`src/rtl/alu_md_control.sv`:
```
// ALU control decode plus an iterative radix-2 multiply/divide sequencer with HI/LO registers.
// Divide support is compiled in only when the ALU_MD_DIV_EN macro is defined.
module alu_md_control #(
  parameter int WIDTH = 32
) (
  input  logic             clk,
  input  logic             rst_n,
  input  logic             valid_i,
  input  logic [1:0]       alu_op,
  input  logic [5:0]       funct,
  input  logic [WIDTH-1:0] rs_data,
  input  logic [WIDTH-1:0] rt_data,
  output logic [3:0]       alu_ctrl,
  output logic             stall,
  output logic             md_busy,
  output logic             md_done,
  output logic [WIDTH-1:0] hi,
  output logic [WIDTH-1:0] lo,
  output logic [WIDTH-1:0] mf_data
);

  localparam int CW = $clog2(WIDTH + 1);

  localparam logic [5:0] F_MULT  = 6'b011000;
  localparam logic [5:0] F_MULTU = 6'b011001;
  localparam logic [5:0] F_DIV   = 6'b011010;
  localparam logic [5:0] F_DIVU  = 6'b011011;
  localparam logic [5:0] F_MFHI  = 6'b010000;
  localparam logic [5:0] F_MFLO  = 6'b010010;

  typedef enum logic [1:0] {IDLE = 2'd0, ITER = 2'd1, FIX = 2'd2} state_t;

  state_t            state_q, state_d;
  logic [CW-1:0]     cnt_q, cnt_d;
  logic [WIDTH-1:0]  a_q, a_d;
  logic [WIDTH-1:0]  b_q, b_d;
  logic [WIDTH:0]    acc_q, acc_d;
  logic [WIDTH-1:0]  hi_q, hi_d;
  logic [WIDTH-1:0]  lo_q, lo_d;
  logic              neg_q, neg_d;
  logic              busy_q, busy_d;
  logic              done_q, done_d;
`ifdef ALU_MD_DIV_EN
  logic              is_div_q, is_div_d;
  logic              rem_neg_q, rem_neg_d;
  logic              dz_q, dz_d;
  logic [WIDTH:0]    div_shift, div_diff;
  logic [WIDTH-1:0]  quo_fix, rem_fix;
`endif

  logic              is_rtype, is_mult, is_div, is_md;
  logic              op_signed, rs_neg, rt_neg;
  logic [WIDTH-1:0]  rs_abs, rt_abs;
  logic [WIDTH:0]    mul_sum;
  logic [2*WIDTH-1:0] prod, prod_fix;

  always_comb begin
    is_rtype = (alu_op == 2'b10);
    is_mult  = is_rtype && (funct == F_MULT || funct == F_MULTU);
`ifdef ALU_MD_DIV_EN
    is_div   = is_rtype && (funct == F_DIV || funct == F_DIVU);
`else
    is_div   = 1'b0;
`endif
    is_md    = is_mult || is_div || (is_rtype && (funct == F_MFHI || funct == F_MFLO));
  end

  always_comb begin
    alu_ctrl = 4'b0010;
    case (alu_op)
      2'b00: alu_ctrl = 4'b0010;
      2'b01: alu_ctrl = 4'b0110;
      2'b11: alu_ctrl = 4'b0010;
      default: begin
        case (funct)
          6'b100000, 6'b100001: alu_ctrl = 4'b0010;
          6'b100010, 6'b100011: alu_ctrl = 4'b0110;
          6'b100100:            alu_ctrl = 4'b0000;
          6'b100101:            alu_ctrl = 4'b0001;
          6'b101010:            alu_ctrl = 4'b0111;
          6'b000000:            alu_ctrl = 4'b0100;
          6'b000010:            alu_ctrl = 4'b0101;
          default:              alu_ctrl = 4'b0010;
        endcase
      end
    endcase
  end

  assign stall   = valid_i && (state_q != IDLE) && is_md;
  assign mf_data = (funct == F_MFHI) ? hi_q : lo_q;
  assign hi      = hi_q;
  assign lo      = lo_q;
  assign md_busy = busy_q;
  assign md_done = done_q;

  // Operands are held as magnitudes; signs are reapplied in FIX.
  always_comb begin
    op_signed = ~funct[0];
    rs_neg    = op_signed & rs_data[WIDTH-1];
    rt_neg    = op_signed & rt_data[WIDTH-1];
    rs_abs    = rs_neg ? -rs_data : rs_data;
    rt_abs    = rt_neg ? -rt_data : rt_data;
    mul_sum   = a_q[0] ? (acc_q + {1'b0, b_q}) : acc_q;
    prod      = {acc_q[WIDTH-1:0], a_q};
    prod_fix  = neg_q ? -prod : prod;
`ifdef ALU_MD_DIV_EN
    div_shift = {acc_q[WIDTH-1:0], a_q[WIDTH-1]};
    div_diff  = div_shift - {1'b0, b_q};
    quo_fix   = dz_q ? '1 : (neg_q ? -a_q : a_q);
    rem_fix   = rem_neg_q ? -acc_q[WIDTH-1:0] : acc_q[WIDTH-1:0];
`endif
  end

  always_comb begin
    state_d = state_q;
    cnt_d   = cnt_q;
    a_d     = a_q;
    b_d     = b_q;
    acc_d   = acc_q;
    hi_d    = hi_q;
    lo_d    = lo_q;
    neg_d   = neg_q;
    busy_d  = busy_q;
    done_d  = 1'b0;
`ifdef ALU_MD_DIV_EN
    is_div_d  = is_div_q;
    rem_neg_d = rem_neg_q;
    dz_d      = dz_q;
`endif
    case (state_q)
      IDLE: begin
        if (valid_i && (is_mult || is_div)) begin
          state_d = ITER;
          cnt_d   = CW'(WIDTH);
          a_d     = rs_abs;
          b_d     = rt_abs;
          acc_d   = '0;
          neg_d   = rs_neg ^ rt_neg;
          busy_d  = 1'b1;
`ifdef ALU_MD_DIV_EN
          is_div_d  = is_div;
          rem_neg_d = rs_neg;
          dz_d      = (rt_data == '0);
`endif
        end
      end
      ITER: begin
        cnt_d = cnt_q - 1'b1;
        if (cnt_q == CW'(1)) state_d = FIX;
`ifdef ALU_MD_DIV_EN
        if (is_div_q) begin
          if (!div_diff[WIDTH]) begin
            acc_d = div_diff;
            a_d   = {a_q[WIDTH-2:0], 1'b1};
          end else begin
            acc_d = div_shift;
            a_d   = {a_q[WIDTH-2:0], 1'b0};
          end
        end else
`endif
        begin
          acc_d = {1'b0, mul_sum[WIDTH:1]};
          a_d   = {mul_sum[0], a_q[WIDTH-1:1]};
        end
      end
      FIX: begin
        state_d = IDLE;
        busy_d  = 1'b0;
        done_d  = 1'b1;
`ifdef ALU_MD_DIV_EN
        if (is_div_q) begin
          hi_d = rem_fix;
          lo_d = quo_fix;
        end else
`endif
        begin
          hi_d = prod_fix[2*WIDTH-1:WIDTH];
          lo_d = prod_fix[WIDTH-1:0];
        end
      end
      default: state_d = IDLE;
    endcase
  end

  always_ff @(posedge clk or negedge rst_n) begin
    if (!rst_n) begin
      state_q <= IDLE;
      cnt_q   <= '0;
      a_q     <= '0;
      b_q     <= '0;
      acc_q   <= '0;
      hi_q    <= '0;
      lo_q    <= '0;
      neg_q   <= 1'b0;
      busy_q  <= 1'b0;
      done_q  <= 1'b0;
`ifdef ALU_MD_DIV_EN
      is_div_q  <= 1'b0;
      rem_neg_q <= 1'b0;
      dz_q      <= 1'b0;
`endif
    end else begin
      state_q <= state_d;
      cnt_q   <= cnt_d;
      a_q     <= a_d;
      b_q     <= b_d;
      acc_q   <= acc_d;
      hi_q    <= hi_d;
      lo_q    <= lo_d;
      neg_q   <= neg_d;
      busy_q  <= busy_d;
      done_q  <= done_d;
`ifdef ALU_MD_DIV_EN
      is_div_q  <= is_div_d;
      rem_neg_q <= rem_neg_d;
      dz_q      <= dz_d;
`endif
    end
  end

endmodule

```
`config.mk`:
```
export PLATFORM = asap7
export DESIGN_NAME = alu_md_control
export DESIGN_NICKNAME = d
export VERILOG_FILES = /design/src/rtl/alu_md_control.sv
export SDC_FILE = /design/constraint.sdc
export NUM_CORES = 1
export LEC_CHECK = 0
export BUFFER_PORTS_ARGS = -buffer_cell BUFx2_ASAP7_75t_R
export CAP_MARGIN = 40
export CORE_MARGIN = 1
export CORE_UTILIZATION = 60
export CORNER = TC
export CTS_CLUSTER_SIZE = 24
export DETAILED_ROUTE_END_ITERATION = 12
export GPL_TIMING_DRIVEN = 0
export PLACE_DENSITY = 0.83
export SETUP_SLACK_MARGIN = 10.0
export SLEW_MARGIN = 20
export SYNTH_ARGS = -nofsm -noshare
export SYNTH_HDL_FRONTEND = slang
export SYNTH_SLANG_ARGS = --single-unit
```
`constraint.sdc`:
```
# times in ps, capacitances in fF
create_clock -name clk -period 540 [get_ports clk]
set_clock_uncertainty 15 [all_clocks]
set_input_delay 54 -clock clk [delete_from_list [all_inputs] [get_ports clk]]
set_output_delay 54 -clock clk [all_outputs]
set_load 0.5 [all_outputs]
```
# Yosys cells after proc, flatten, opt, wreduce, memory -nomap -nowiden
# Cells that the tools add are included.
dict set report totals {
  inputBits 75
  elab_cells 76
  out_inout_bits 103
  reg_bits 172
}
dict set report op_classes {
  n_eq_ne 18
  mux 19
  n_bitwise 4
  reduce_logical 20
  addsub 5
}
# cell count
set op_table {}
lappend op_table {{$mux W32} 4}
lappend op_table {{$mux W33} 2}
lappend op_table {{$pmux W33 S2} 1}
lappend op_table {{$mux W64} 1}
lappend op_table {{$neg A32 Y32} 2}
lappend op_table {{$neg A64 Y64} 1}
lappend op_table {{$pmux W32 S2} 1}
lappend op_table {{$add A33 B32 Y33} 1}
lappend op_table {{$eq A6 B6 Y1 const B} 5}
lappend op_table {{$eq A6 B5 Y1 const B} 4}
lappend op_table {{$pmux W3 S6} 1}
lappend op_table {{$pmux W6 S2} 1}
lappend op_table {{$reduce_and A2 Y1} 4}
lappend op_table {{$eq A2 B2 Y1 const B} 3}
lappend op_table {{$eq A6 B1 Y1 const B} 1}
lappend op_table {{$eq A6 B2 Y1 const B} 1}
lappend op_table {{$logic_not A6 Y1} 1}
lappend op_table {{$mux W6} 1}
lappend op_table {{$pmux W3 S2} 1}
lappend op_table {{$reduce_bool A2 Y1} 3}
lappend op_table {{$sub A6 B1 Y6 const B} 1}
lappend op_table {{$logic_and A1 B1 Y1} 5}
lappend op_table {{$eq A2 B1 Y1 const B} 2}
lappend op_table {{$logic_not A2 Y1} 2}
lappend op_table {{other kinds (10)} 17}

# Logic depth before layout (Yosys ltp)
# Gate-level depths: netlist of run 1.
dict set report depth {
  ltp_word 6
  depth_mapped 12
  depth_no_buf 12
}

# Worst setup path after synthesis of run 1
# No wires, ideal clock.
dict set report synth_timing {
  path_type {input port to flip-flop}
  from {input port rt_data[4]}
  to {register b_q[30]}
  required_time_ps 516.6
  slack_ps 55.4
  arrival_ps 461.3
  n_path_buf 0
  path_stages 10
  setup_time_ps 8.4
  cell_sequence {OR5x1 OR4x1 OR3x1 OR3x1 OR4x1 OR4x1 OR4x1 NAND2x1 XNOR2x2 OA21x2}
}
dict set report synth_via {
  elab_chain_len 2
}
# element line
set synth_rtl {}
lappend synth_rtl {{from (decl)} 12} ;# input logic [WIDTH-1:0] rt_data,
lappend synth_rtl {{$neg A32 Y32} 102} ;# rt_abs = rt_neg ? -rt_data : rt_data;
lappend synth_rtl {{$mux W32} 102}
lappend synth_rtl {{to (signal assigned)} 190} ;# b_q <= '0;
lappend synth_rtl {{to (signal assigned)} 206} ;# b_q <= b_d;
lappend synth_rtl {{to (decl)} 36} ;# logic [WIDTH-1:0] b_q, b_d;
# Every way passes these cells.
# A chain may end at the register's enable or synchronous reset.

# Final worst setup path of run 1
dict set report layout_timing {
  from {register a_q[1]}
  to {register hi_q[29] (netlist: hi[29])}
}
dict set report layout_via {
  elab_chain_len 2
}
# element line
set layout_rtl {}
lappend layout_rtl {{from (decl)} 35} ;# logic [WIDTH-1:0] a_q, a_d;
lappend layout_rtl {{from (signal assigned)} 189} ;# a_q <= '0;
lappend layout_rtl {{from (signal assigned)} 205} ;# a_q <= a_d;
lappend layout_rtl {{$neg A64 Y64} 105} ;# prod_fix = neg_q ? -prod : prod;
lappend layout_rtl {{$mux W64} 105}
lappend layout_rtl {{to (signal assigned)} 208} ;# hi_q <= hi_d;
lappend layout_rtl {{to (decl)} 38} ;# logic [WIDTH-1:0] hi_q, hi_d;
# Every way passes these cells.

==> results of run 1 <==
## sequential cells by signal (all words and copies together) (netlist names), 2 cells and up
name     cells
a_q         32
acc_q       32
b_q         32
cnt_q        6
hi          32
lo          32
state_q      2
## routing by layer
layer | vias to the layer above | global-route usage | wire length, µm
M1 | 6003 | - | -
M2 | 9028 | 0.345 | 1680
M3 | 1447 | 0.302 | 2510
M4 | 163 | 0.0383 | 730
M5 | 2 | 0.0254 | 123
M6 | 0 | 0 | 1
M7 | - | 0 | 0
## critical path, cell delays in order (launching register included)
cell and delay [ps]:
DFFASRHQNx1 57, BUFx3 27, AND5x1 53, AND3x1 40, AND4x1 33, BUFx3 26, AND5x1 65, AND3x4 44
AND3x1 38, AO21x1 29, OA21x2 25, XOR2x2 22, OA21x2 20
## logic make-up after synthesis
logic type | after synthesis
XOR/XNOR | 177
flip-flops | 171
AND/OR/NAND/NOR | 473
adder cells (fa/ha/maj) | 39
AO/OA/AOI/OAI | 442
other | 2
buffers and inverters | 242
## layout make-up
| type | instances | area [µm²] |
|---|---|---|
| inverters | 123 | 5.38 |
| flip-flops and latches | 171 | 64.8 |
| tie cells | 172 | 7.52 |
| fillers | 1696 | 92.7 |
| plain buffers | 119 | 8.73 |
| clock buffers | 20 | 3.85 |
| multi-input cells | 1131 | 124 |
| well taps | 134 | 3.91 |
| clock inverters | 12 | 2.64 |
| repair buffers | 236 | 18.0 |
## path summary, 6_finish.rpt
kind	from	end	slack (ps)
min reg2reg	cnt_q[3]	cnt_q[3]	49
min in group asynchronous	rst_n	b_q[21]	13
max reg2reg	a_q[1]	hi[29]	22
min	rt_data[13]	b_q[13]	3
max in group asynchronous	rst_n	acc_q[28]	390
max	a_q[1]	hi[29]	22
## metrics by stage
| stage | hold WS [ps] | power, mW | std cells |
|---|---|---|---|
| 6_report | 3.34 | 2.49 | 2118 |
| 5_1_grt | 0.252 | 2.56 | 2118 |
| 4_1_cts | 0.0921 | 2.46 | 2102 |
| 3_5_place_dp | 47.0 | 2.13 | 2026 |
| 3_3_place_gp | 48.3 | 2.11 | 2024 |
| 2_1_floorplan | 17.8 | 1.89 | 1716 |
## layout by cell type (no fill, tap or decap), drive strengths merged, types with 2 or more instances in the layout
cell / count
AND2: 80
XNOR2: 81
INV: 129
NAND3: 2
MAJ: 38
AND3: 51
TIEHI: 171
OA211: 13
AO21: 156
OR5: 7
AND4: 34
AO31: 2
AOI21: 10
NOR2: 25
DFFASRHQN: 171
CKINVDC: 6
OA22: 4
OR3: 103
AND5: 10
NAND2: 92
OAI22: 20
OR2: 46
OA222: 6
OA221: 4
XOR2: 96
OA31: 3
AO32: 24
OAI21: 48
BUF: 375
OR4: 22
OA21: 149
## repair_timing
item                                    CTS  global route
resized for setup                         0             1
hold endpoints to repair                 84            14
endpoints found under the setup margin    0             1
hold buffers                             44            14
setup buffers                             0             2
## where the power goes
group | leakage [nW] | total [mW] | switching [mW] | internal, mW
Combinational | 159 | 1.61 | 0.766 | 0.844
Sequential | 27.7 | 0.546 | 0.0924 | 0.453
Clock | 7.60 | 0.330 | 0.167 | 0.164
Total | 194 | 2.49 | 1.02 | 1.46
==> implementation parameters, run 1 <==
Parameter                              Value

Global route
  First-pass GRT wire length ... 7680 µm
  All-layer global routing usage ... 0.146
  Pin count of the biggest net entering global routing ... 69
  Overall overflow remaining after global route ... 0
  Number of global-route vias before repair ... 14600

Yosys
  Fraction of the yosys area taken by sequential cells ... 0.320
  Share of the synthesized area in the top cell type ... 0.320
  Count of different cell masters after synthesis ... 39
  Ranking of synthesized cells by area ... DFFASRHQNx1 32%, XOR2x2 7.6%, OA21x2 7.5%
  Adder-cell share of the synthesized area ... 0.0256
  Post-synthesis share of cell area spent on and, or, nand and nor gates ... 0.212
  Primary FF master, synth ... DFFASRHQNx1
  Parity-gate share of the synthesized area counting xor and xnor cells ... 0.140
  Synth Warn # ... 1
  Synthesized-area fraction occupied by ao, oa, aoi and oai cells ... 0.232
  Most repeated cell in the gate-level netlist after synthesis ... DFFASRHQNx1
  Post-synthesis area per instance ... 0.131 µm²
  Async set-or-reset flop fraction in the synthesized netlist ... 1.00
  Count of mapped cells out of synthesis ... 1546
  Summed instance area of the synthesized netlist ... 202 µm²
  Combinational family with the most area after synthesis ... compound AO/OA/AOI/OAI gates
  Top post-synthesis cells by count ... 171 x DFFASRHQNx1, 156 x AO21x1, 149 x OA21x2, 123 x INVx1, 116 x BUFx2
  Area leader, netlist ... DFFASRHQNx1
  Flops & latches, synth ... 171

STA
  Peak Freq ... 1930 MHz
  Final worst path period share ... 0.960
  Final sum of negative setup slack ... 0 ps
  Final worst path period need ... 518 ps
  RSZ-0062 raised after global routing ... no
  Slew at the pin closest to its max-slew limit ... 228 ps
  Max Slew Vio Count ... 0
  Final Hold Violating Endpoints ... 0
  Slew margin rel. ... 0.289
  Final setup fails ... 0
  Final Worst Setup Slack ... 21.8 ps

Power
  Total leakage power ... 194 nW
  Power density relative to cell area ... 10400 nW/µm²
  Worst-case vdd ir drop ... 3.65 mV

Drt
  Violation count after the first detailed-routing iteration ... 465
  DRT Wirelength ... 5050 µm
  Total vias in the final route ... 16600
  TritonRoute pass-1 iters ... 4
  Post-route antenna net violation count ... 0
  DRC violation count after routing ... 0
  Avg Vias per Cell ... 7.86
  Average routed wire per standard cell ... 2.39 µm

Place
  Final HPWL DP ... 3970 µm
  Placer's final routability congestion estimate ... 0.628
  Placement-stage cell area ... 227 µm²
  Worst-case setup slack after placement ... 9.00 ps
  Port buffer count ... 174

Setup path
  Critical-path maximum fanout ... 9
  Data required, critical path ... 595 ps
  Classification of the worst setup path ... flip-flop to flip-flop
  Worst Setup Start Kind ... flip-flop
  Number of cells on the worst reg-to-reg path ... 12
  Critical path data arrival time ... 573 ps
  Critical path endpoint category ... flip-flop

CTS
  Root buffer cell ... BUFx4
  Worst-path clk slew ... 20 ps
  Worst skew pair latency ... 89 ps
  H-tree depth reported by CTS ... 4
  Number of buffers created by CTS ... 17
  Clk sink count ... 171
  CTS tree ... done
  Maximum count of clock buffers along a single path ... 2

Floorplanning
  Area enclosed by the die boundary ... 415 µm²
  Area of the core ... 331 µm²
  Std-Cell Rows ... 67
  Horizontal die dimension ... 20.4 µm
  Initial core utilization ... 0.611
  Vert. Die Dim ... 20.4 µm
  Count of boundary I/O pins ... 178

Hold path
  Worst hold path cell count ... 3
  Min-Delay Path Class ... input port to flip-flop

Final layout
  Final non-filler cell area ... 238 µm²
  Number of diodes added for antenna fixing ... 0
  Area growth, synth to finish ... 17.8%
  Final-stage net count ... 2047
  Share of cells above drive strength 1 ... 0.459
  Utilization after layout ... 0.720

Run status
  Run status ... complete, no violations

Run
  Max-Cap Viols ... 0
No activity file was read; power rests on OpenSTA's default activity.
==> inputs of run 2 (changes only) <==
Clock period 540 ps to 610 ps, I/O delays scaled along.
==> run 2 against run 1 <==
Total power fell by 12%. Sequential power fell by 11%. Non-clock buffer count decreased by 43. Register-to-register slack improved by 58 ps. First-iteration DRC count up 0.22%. Critical endpoint unchanged. Largest cell class unchanged.
==> implementation parameters, run 2 (same netlist as run 1, synthesis figures left out) <==
Parameter                              Value

Floorplanning
  Std-Cell Rows ... 67 (unchanged)
  Count of boundary I/O pins ... 178 (unchanged)
  Initial core utilization ... 0.611 (unchanged)
  Area enclosed by the die boundary ... 415 µm² (unchanged)
  Vert. Die Dim ... 20.4 µm (unchanged)
  Horizontal die dimension ... 20.4 µm (unchanged)
  Area of the core ... 331 µm² (unchanged)

CTS
  Worst-path clk slew ... 20 ps (about the same)
  CTS tree ... done
  Worst skew pair latency ... 89 ps (about the same)
  Maximum count of clock buffers along a single path ... 2 (unchanged)
  Clk sink count ... 171 (unchanged)
  Post-cts repair resize count ... 0 (unchanged)
  H-tree depth reported by CTS ... 4 (unchanged)
  Number of buffers created by CTS ... 17 (unchanged)
  Root buffer cell ... BUFx4

STA
  RSZ-0062 raised after global routing ... no
  Peak Freq ... 1890 MHz (-2.2%)
  Slew margin rel. ... 0.281 (-0.00785)
  Worst hold margin ... 4.46 ps (+1.12 ps)
  Final Hold Violating Endpoints ... 0 (unchanged)
  Final sum of negative setup slack ... 0 ps (unchanged)
  Final worst path period share ... 0.869 (-0.0908)
  Slew at the pin closest to its max-slew limit ... 230 ps (+2.51 ps)
  Final setup fails ... 0 (unchanged)
  Max Slew Vio Count ... 0 (unchanged)
  Final worst path period need ... 530 ps (+11.8 ps)

Drt
  Violation count after the first detailed-routing iteration ... 466 (+0.22%)
  Avg Vias per Cell ... 7.91 (+0.64%)
  DRT Wirelength ... 5010 µm (-0.75%)
  Post-route antenna net violation count ... 0 (unchanged)
  Average routed wire per standard cell ... 2.42 µm (+1.3%)
  DRC violation count after routing ... 0 (unchanged)
  TritonRoute pass-1 iters ... 4 (unchanged)
  Total vias in the final route ... 16400 (-1.4%)

Power
  Total power consumption of the routed design ... 2.20 mW (-12%)
  Total leakage power ... 190 nW (-1.7%)
  Combinational group share of total power ... 0.647 (about the same)
  Power density relative to cell area ... 9340 nW/µm² (-10%)
  Net switching fraction of the power ... 0.413 (+0.00102)
  Clock network power share ... 0.133 (about the same)
  Switching power total ... 0.908 mW (-11%)
  Worst-case vdd ir drop ... 3.24 mV (-11%)
  Register share of total power ... 0.220 (about the same)
  Internal power ... 1.29 mW (-12%)

Global route
  Pin count of the biggest net entering global routing ... 69 (unchanged)
  Number of global-route vias before repair ... 14500 (-1.2%)
  All-layer global routing usage ... 0.144 (-0.00141)
  First-pass GRT wire length ... 7600 µm (-1.0%)
  Overall overflow remaining after global route ... 0 (unchanged)

Setup path
  Data required, critical path ... 665 ps (+70 ps)
  Critical-path maximum fanout ... 9 (unchanged)
  Classification of the worst setup path ... flip-flop to flip-flop
  Source of the worst register-to-register timing path ... a_q[3]
  Critical path endpoint category ... flip-flop
  Worst Setup Start Kind ... flip-flop
  Crit. Startpoint ... a_q[3]
  Critical path data arrival time ... 585 ps (+12 ps)

Place
  Port buffer count ... 174 (unchanged)
  Placer's final routability congestion estimate ... 0.628 (unchanged)
  Final HPWL DP ... 3970 µm (unchanged)

Final layout
  Share of cells above drive strength 1 ... 0.447 (-0.0120)
  Area growth, synth to finish ... 16.2%
  Number of diodes added for antenna fixing ... 0 (unchanged)
  Highest-count cells in the layout ignoring fill and taps ... 307 x BUFx2, 171 x DFFASRHQNx1, 171 x TIEHIx1
  Filler cells ... 1734 (+2.2%)
  Most common library cell in the layout ignoring fill and taps ... BUFx2
  Final-stage net count ... 2004 (-2.1%)

Run status
  Run status ... complete, no violations

Run
  Max-Cap Viols ... 0 (unchanged)

Hold path
  Min-Delay Path Class ... input port to asynchronous set/reset pin
[run 2: layout make-up]
| type | count | area, µm² | share of cell area |
|---|---|---|---|
| Tie cell | 172 | 7.52 | 0.0320 |
| Sequential cell | 171 | 64.8 | 0.276 |
| Inverter | 123 | 5.38 | 0.0229 |
| Multi-Input combinational cell | 1131 | 123 | 0.525 |
| Buffer | 119 | 8.73 | 0.0371 |
| Clock buffer | 20 | 3.85 | 0.0164 |
| Timing Repair Buffer | 193 | 14.9 | 0.0632 |
| Tap cell | 134 | 3.91 | 0.0166 |
| Clock inverter | 12 | 2.64 | 0.0112 |
[run 2: repair_timing]
item,4_1_cts,5_1_grt
setup buffers,0,0
hold buffers,9,8
hold endpoints to repair,53,8
[run 2: power by group through the flow]
stage          Clock (mW)  Sequential (mW)  Combinational [mW]
6_report            0.292            0.484                1.42
4_1_cts             0.293            0.481                1.40
3_5_place_dp            0            0.488                1.40
2_1_floorplan           0            0.473                1.20
3_3_place_gp            0            0.487                1.38
5_1_grt             0.303            0.488                1.47
[run 2: worst paths after layout]
kind,endpoint,slack (ps),cells past startpoint
worst max register to register,hi[29],80,11
max in group asynchronous,acc_q[28],468,4
min in group clk,b_q[31],5,4
worst min-delay path,b_q[21],4,4
worst max-delay path,hi[29],80,11
worst min register to register,cnt_q[3],49,1
[run 2: critical path, cell delays in order (launching register included)]
cell and delay (ps):
DFFASRHQNx1 81, AND5x1 60, AND3x1 40, AND4x1 33, BUFx3 26, AND5x1 63, AND3x2 51, AND3x1 42
AO21x1 29, OA21x2 25, XOR2x2 22, OA21x2 20
[run 2: metal layers]
metal / global-route usage / up-vias / share of wire / wire length (µm)
M7: 0 / - / 0 / 0
M6: 0 / 0 / 0 / 0
M5: 0.0253 / 2 / 0.023 / 114
M4: 0.0397 / 144 / 0.14 / 723
M3: 0.298 / 1415 / 0.50 / 2500
M2: 0.341 / 8931 / 0.34 / 1680
M1: - / 5917 / - / -
[run 2: per-stage QoR]
step,cells,utilization,instance area [µm²],setup WS [ps]
after global placement,2024,0.684,227,73.2
after floorplan,1716,-,210,118
after CTS,2067,0.708,235,88.0
final,2075,0.710,235,80.0
after global routing,2075,0.710,235,69.4
after detailed placement,2026,0.687,227,72.0
==> inputs of run 3 (changes only) <==
Settings changed: ABC_AREA set to 1, PLACE_DENSITY 0.83 to 0.82.
Clock period 610 ps to 620 ps, I/O delays scaled along.
==> run 3 against run 2 <==
Critical path type is now input port to primary output. Largest cell class unchanged. Worst hold slack got worse by 2.7 ps. Cell area is 11% higher. Synthesized cell count up 22%. First-iteration DRC count is 33% lower.
==> implementation parameters, run 3 <==
Parameter                              Value

Setup path
  Critical path endpoint category ... primary output
  Number of buffers and inverters on the critical path ... 4 (+3)
  Classification of the worst setup path ... input port to primary output
  Cells along the critical path ... BUFx2, INVx1, AND3x1, NAND2x1, BUFx2, NOR2x1, AO21x1, BUFx2
  Worst Setup Start Kind ... input port
  Master of the slowest instance on the critical path ... BUFx2
  Dominant cell type by count on the critical path ... BUFx2
  Cell type group with the largest total delay on the critical path ... buffers and inverters
  Critical path data arrival time ... 339 ps (-245 ps)
  Critical-path maximum fanout ... 10 (+1)
  Data required, critical path ... 543 ps (-122 ps)
  Biggest cell delay along the critical path ... 60 ps (-20 ps)

Final layout
  Most common library cell in the layout ignoring fill and taps ... INVx1
  Highest-count cells in the layout ignoring fill and taps ... 276 x INVx1, 260 x BUFx2, 243 x NOR2x1
  Final-stage net count ... 2351 (+17%)
  Filler cells ... 2022 (+17%)
  Area growth, synth to finish ... 14.1%
  Share of cells above drive strength 1 ... 0.272 (-0.175)
  Number of diodes added for antenna fixing ... 0 (unchanged)

Yosys
  Most repeated cell in the gate-level netlist after synthesis ... INVx1
  Count of different cell masters after synthesis ... 46 (+18%)
  Share of the synthesized area in the top cell type ... 0.284 (-0.0360)
  Post-synthesis area per instance ... 0.121 µm² (-7.9%)
  Flops & latches, synth ... 171 (unchanged)
  Ranking of synthesized cells by area ... DFFASRHQNx1 28%, NOR2x1 9.3%, AO21x1 8.9%
  Primary FF master, synth ... DFFASRHQNx1
  Async set-or-reset flop fraction in the synthesized netlist ... 1.00 (unchanged)
  Synth Warn # ... 1 (unchanged)
  Summed instance area of the synthesized netlist ... 228 µm² (+13%)
  Top post-synthesis cells by count ... 276 x INVx1, 243 x NOR2x1, 232 x AO21x1, 174 x NAND2x1, 171 x DFFASRHQNx1
  Area leader, netlist ... DFFASRHQNx1
  Count of mapped cells out of synthesis ... 1892 (+22%)
  Fraction of the yosys area taken by sequential cells ... 0.284 (-0.0360)

STA
  Slew at the pin closest to its max-slew limit ... 205 ps (-24.9 ps)
  Final Hold Violating Endpoints ... 0 (unchanged)
  Slew margin rel. ... 0.359 (+0.0778)
  Final worst path period need ... 416 ps
  RSZ-0062 raised after global routing ... no
  Peak Freq ... 2400 MHz
  Final Worst Setup Slack ... 204 ps (+124 ps)
  Final sum of negative setup slack ... 0 ps (unchanged)
  Max Slew Vio Count ... 0 (unchanged)
  Final setup fails ... 0 (unchanged)
  Final worst path period share ... 0.672
  Worst hold margin ... 1.77 ps (-2.70 ps)

Hold path
  Min-Delay Path Class ... input port to flip-flop

Power
  Power density relative to cell area ... 9260 nW/µm² (-0.81%)
  Total leakage power ... 194 nW (+2.0%)
  Total power consumption of the routed design ... 2.41 mW (+9.7%)
  Worst-case vdd ir drop ... 3.51 mV (+8.3%)

Global route
  Overall overflow remaining after global route ... 0 (unchanged)
  All-layer global routing usage ... 0.144 (-0.000743)
  Number of global-route vias before repair ... 16300 (+12%)
  First-pass GRT wire length ... 8430 µm (+11%)
  Pin count of the biggest net entering global routing ... 67 (-2.9%)

Drt
  Avg Vias per Cell ... 7.25 (-8.3%)
  Routed length on M3 ... 2730 µm (+9.4%)
  Routed length on M4 ... 765 µm (+5.8%)
  Top routing layer in use ... M5
  DRC violation count after routing ... 0 (unchanged)
  Violation count after the first detailed-routing iteration ... 314 (-33%)
  Total vias in the final route ... 17600 (+7.4%)
  Post-route antenna net violation count ... 0 (unchanged)
  TritonRoute pass-1 iters ... 4 (unchanged)
  Total routed wire length on the M2 layer ... 1900 µm (+13%)
  DRT Wirelength ... 5500 µm (+9.7%)
  Average routed wire per standard cell ... 2.26 µm (-6.3%)

Place
  Worst-case setup slack after placement ... 205 ps (+133 ps)
  Final HPWL DP ... 4640 µm (+17%)
  Port buffer count ... 175 (+0.57%)
  Placer's final routability congestion estimate ... 0.623 (-0.91%)

Floorplanning
  Std-Cell Rows ... 71 (+6.0%)
  Vert. Die Dim ... 21.5 µm (+5.5%)
  Initial core utilization ... 0.612 (+0.000752)
  Count of boundary I/O pins ... 178 (unchanged)
  Horizontal die dimension ... 21.5 µm (+5.5%)
  Area of the core ... 373 µm² (+13%)
  Area enclosed by the die boundary ... 462 µm² (+11%)

CTS
  Worst skew pair latency ... 89 ps (about the same)
  Number of buffers created by CTS ... 17 (unchanged)
  CTS tree ... done
  Hold Buf Count CTS ... 17 (+8)
  Maximum count of clock buffers along a single path ... 2 (unchanged)
  Root buffer cell ... BUFx4
  Post-CTS setup buffer count ... 0 (unchanged)
  Post-cts repair resize count ... 0 (unchanged)
  Clk sink count ... 171 (unchanged)
  H-tree depth reported by CTS ... 4 (unchanged)
  Worst-path clk slew ... 20 ps (about the same)

Run
  Max-Cap Viols ... 0 (unchanged)

Run status
  Run status ... complete, no violations
run 3: cell count changes after synthesis, sizes merged, moves of 27 or more:
cell   change
INV      +157
OAI21     +78
MAJ       -35
NOR2     +221
NAND2     +90
XOR2      +27
XNOR2     -59
NAND3     +35
AO21      +78
BUF       -27
AOI21     +87
OR2       -37
OR3       -82
OA21     -112
run 3: power breakdown:
| part | internal [mW] | switching [mW] | total (mW) |
|---|---|---|---|
| Combinational | 0.680 | 0.900 | 1.58 |
| Clock | 0.130 | 0.142 | 0.272 |
| Sequential | 0.430 | 0.129 | 0.558 |
run 3: cell families after synthesis:
logic type | count (synthesis) | synth area share
xor+xnor | 145 | 0.102
flops | 171 | 0.284
compound gates | 530 | 0.242
buf+inv | 372 | 0.0867
other cells | 2 | 0.000383
fa+ha+maj | 4 | 0.00262
simple gates | 668 | 0.282
run 3: cell type report:
class                           count  area (µm²)  share of cell area
Multi-Input combinational cell   1347         143               0.551
Sequential cell                   171        64.8               0.249
Timing Repair Buffer              194        14.9              0.0574
Inverter                          280        12.3              0.0473
Tie cell                          172        7.52              0.0289
Buffer                             92        7.46              0.0287
Tap cell                          142        4.14              0.0159
Clock buffer                       20        3.59              0.0138
Clock inverter                     12        1.95             0.00751
run 3: tightest hold or removal path: stages:
cell	delay (ps)
BUFx2	15
INVx1	14
OAI21x1	12
OAI21x1	12
NAND2x1	7
run 3: path summary, 6_finish.rpt:
check | from | endpoint | slack (ps) | cells after the start
worst max-delay path | funct[0] | mf_data[16] | 204 | 8
worst min-delay path | rs_data[29] | a_q[29] | 2 | 5
worst max register to register | state_q[1] | a_q[8] | 219 | 7
worst min register to register | lo[31] | lo[31] | 41 | 1
max in group asynchronous | rst_n | a_q[21] | 492 | 4
min in group asynchronous | rst_n | b_q[26] | 5 | 4
run 3: per-layer routing:
layer	GRT usage	up-vias
M7	0	-
M2	0.340	9549
M5	0.0208	0
M4	0.0368	103
M3	0.301	1335
M6	0	0
M1	-	6637
run 3: per-stage QoR:
| step | std cells | util | area (µm²) |
|---|---|---|---|
| 2_1_floorplan | 2062 | - | 236 |
| 3_3_place_gp | 2379 | 0.678 | 252 |
| 3_5_place_dp | 2381 | 0.680 | 253 |
| 4_1_cts | 2430 | 0.698 | 260 |
| 5_1_grt | 2430 | 0.698 | 260 |
| 6_report | 2430 | 0.698 | 260 |
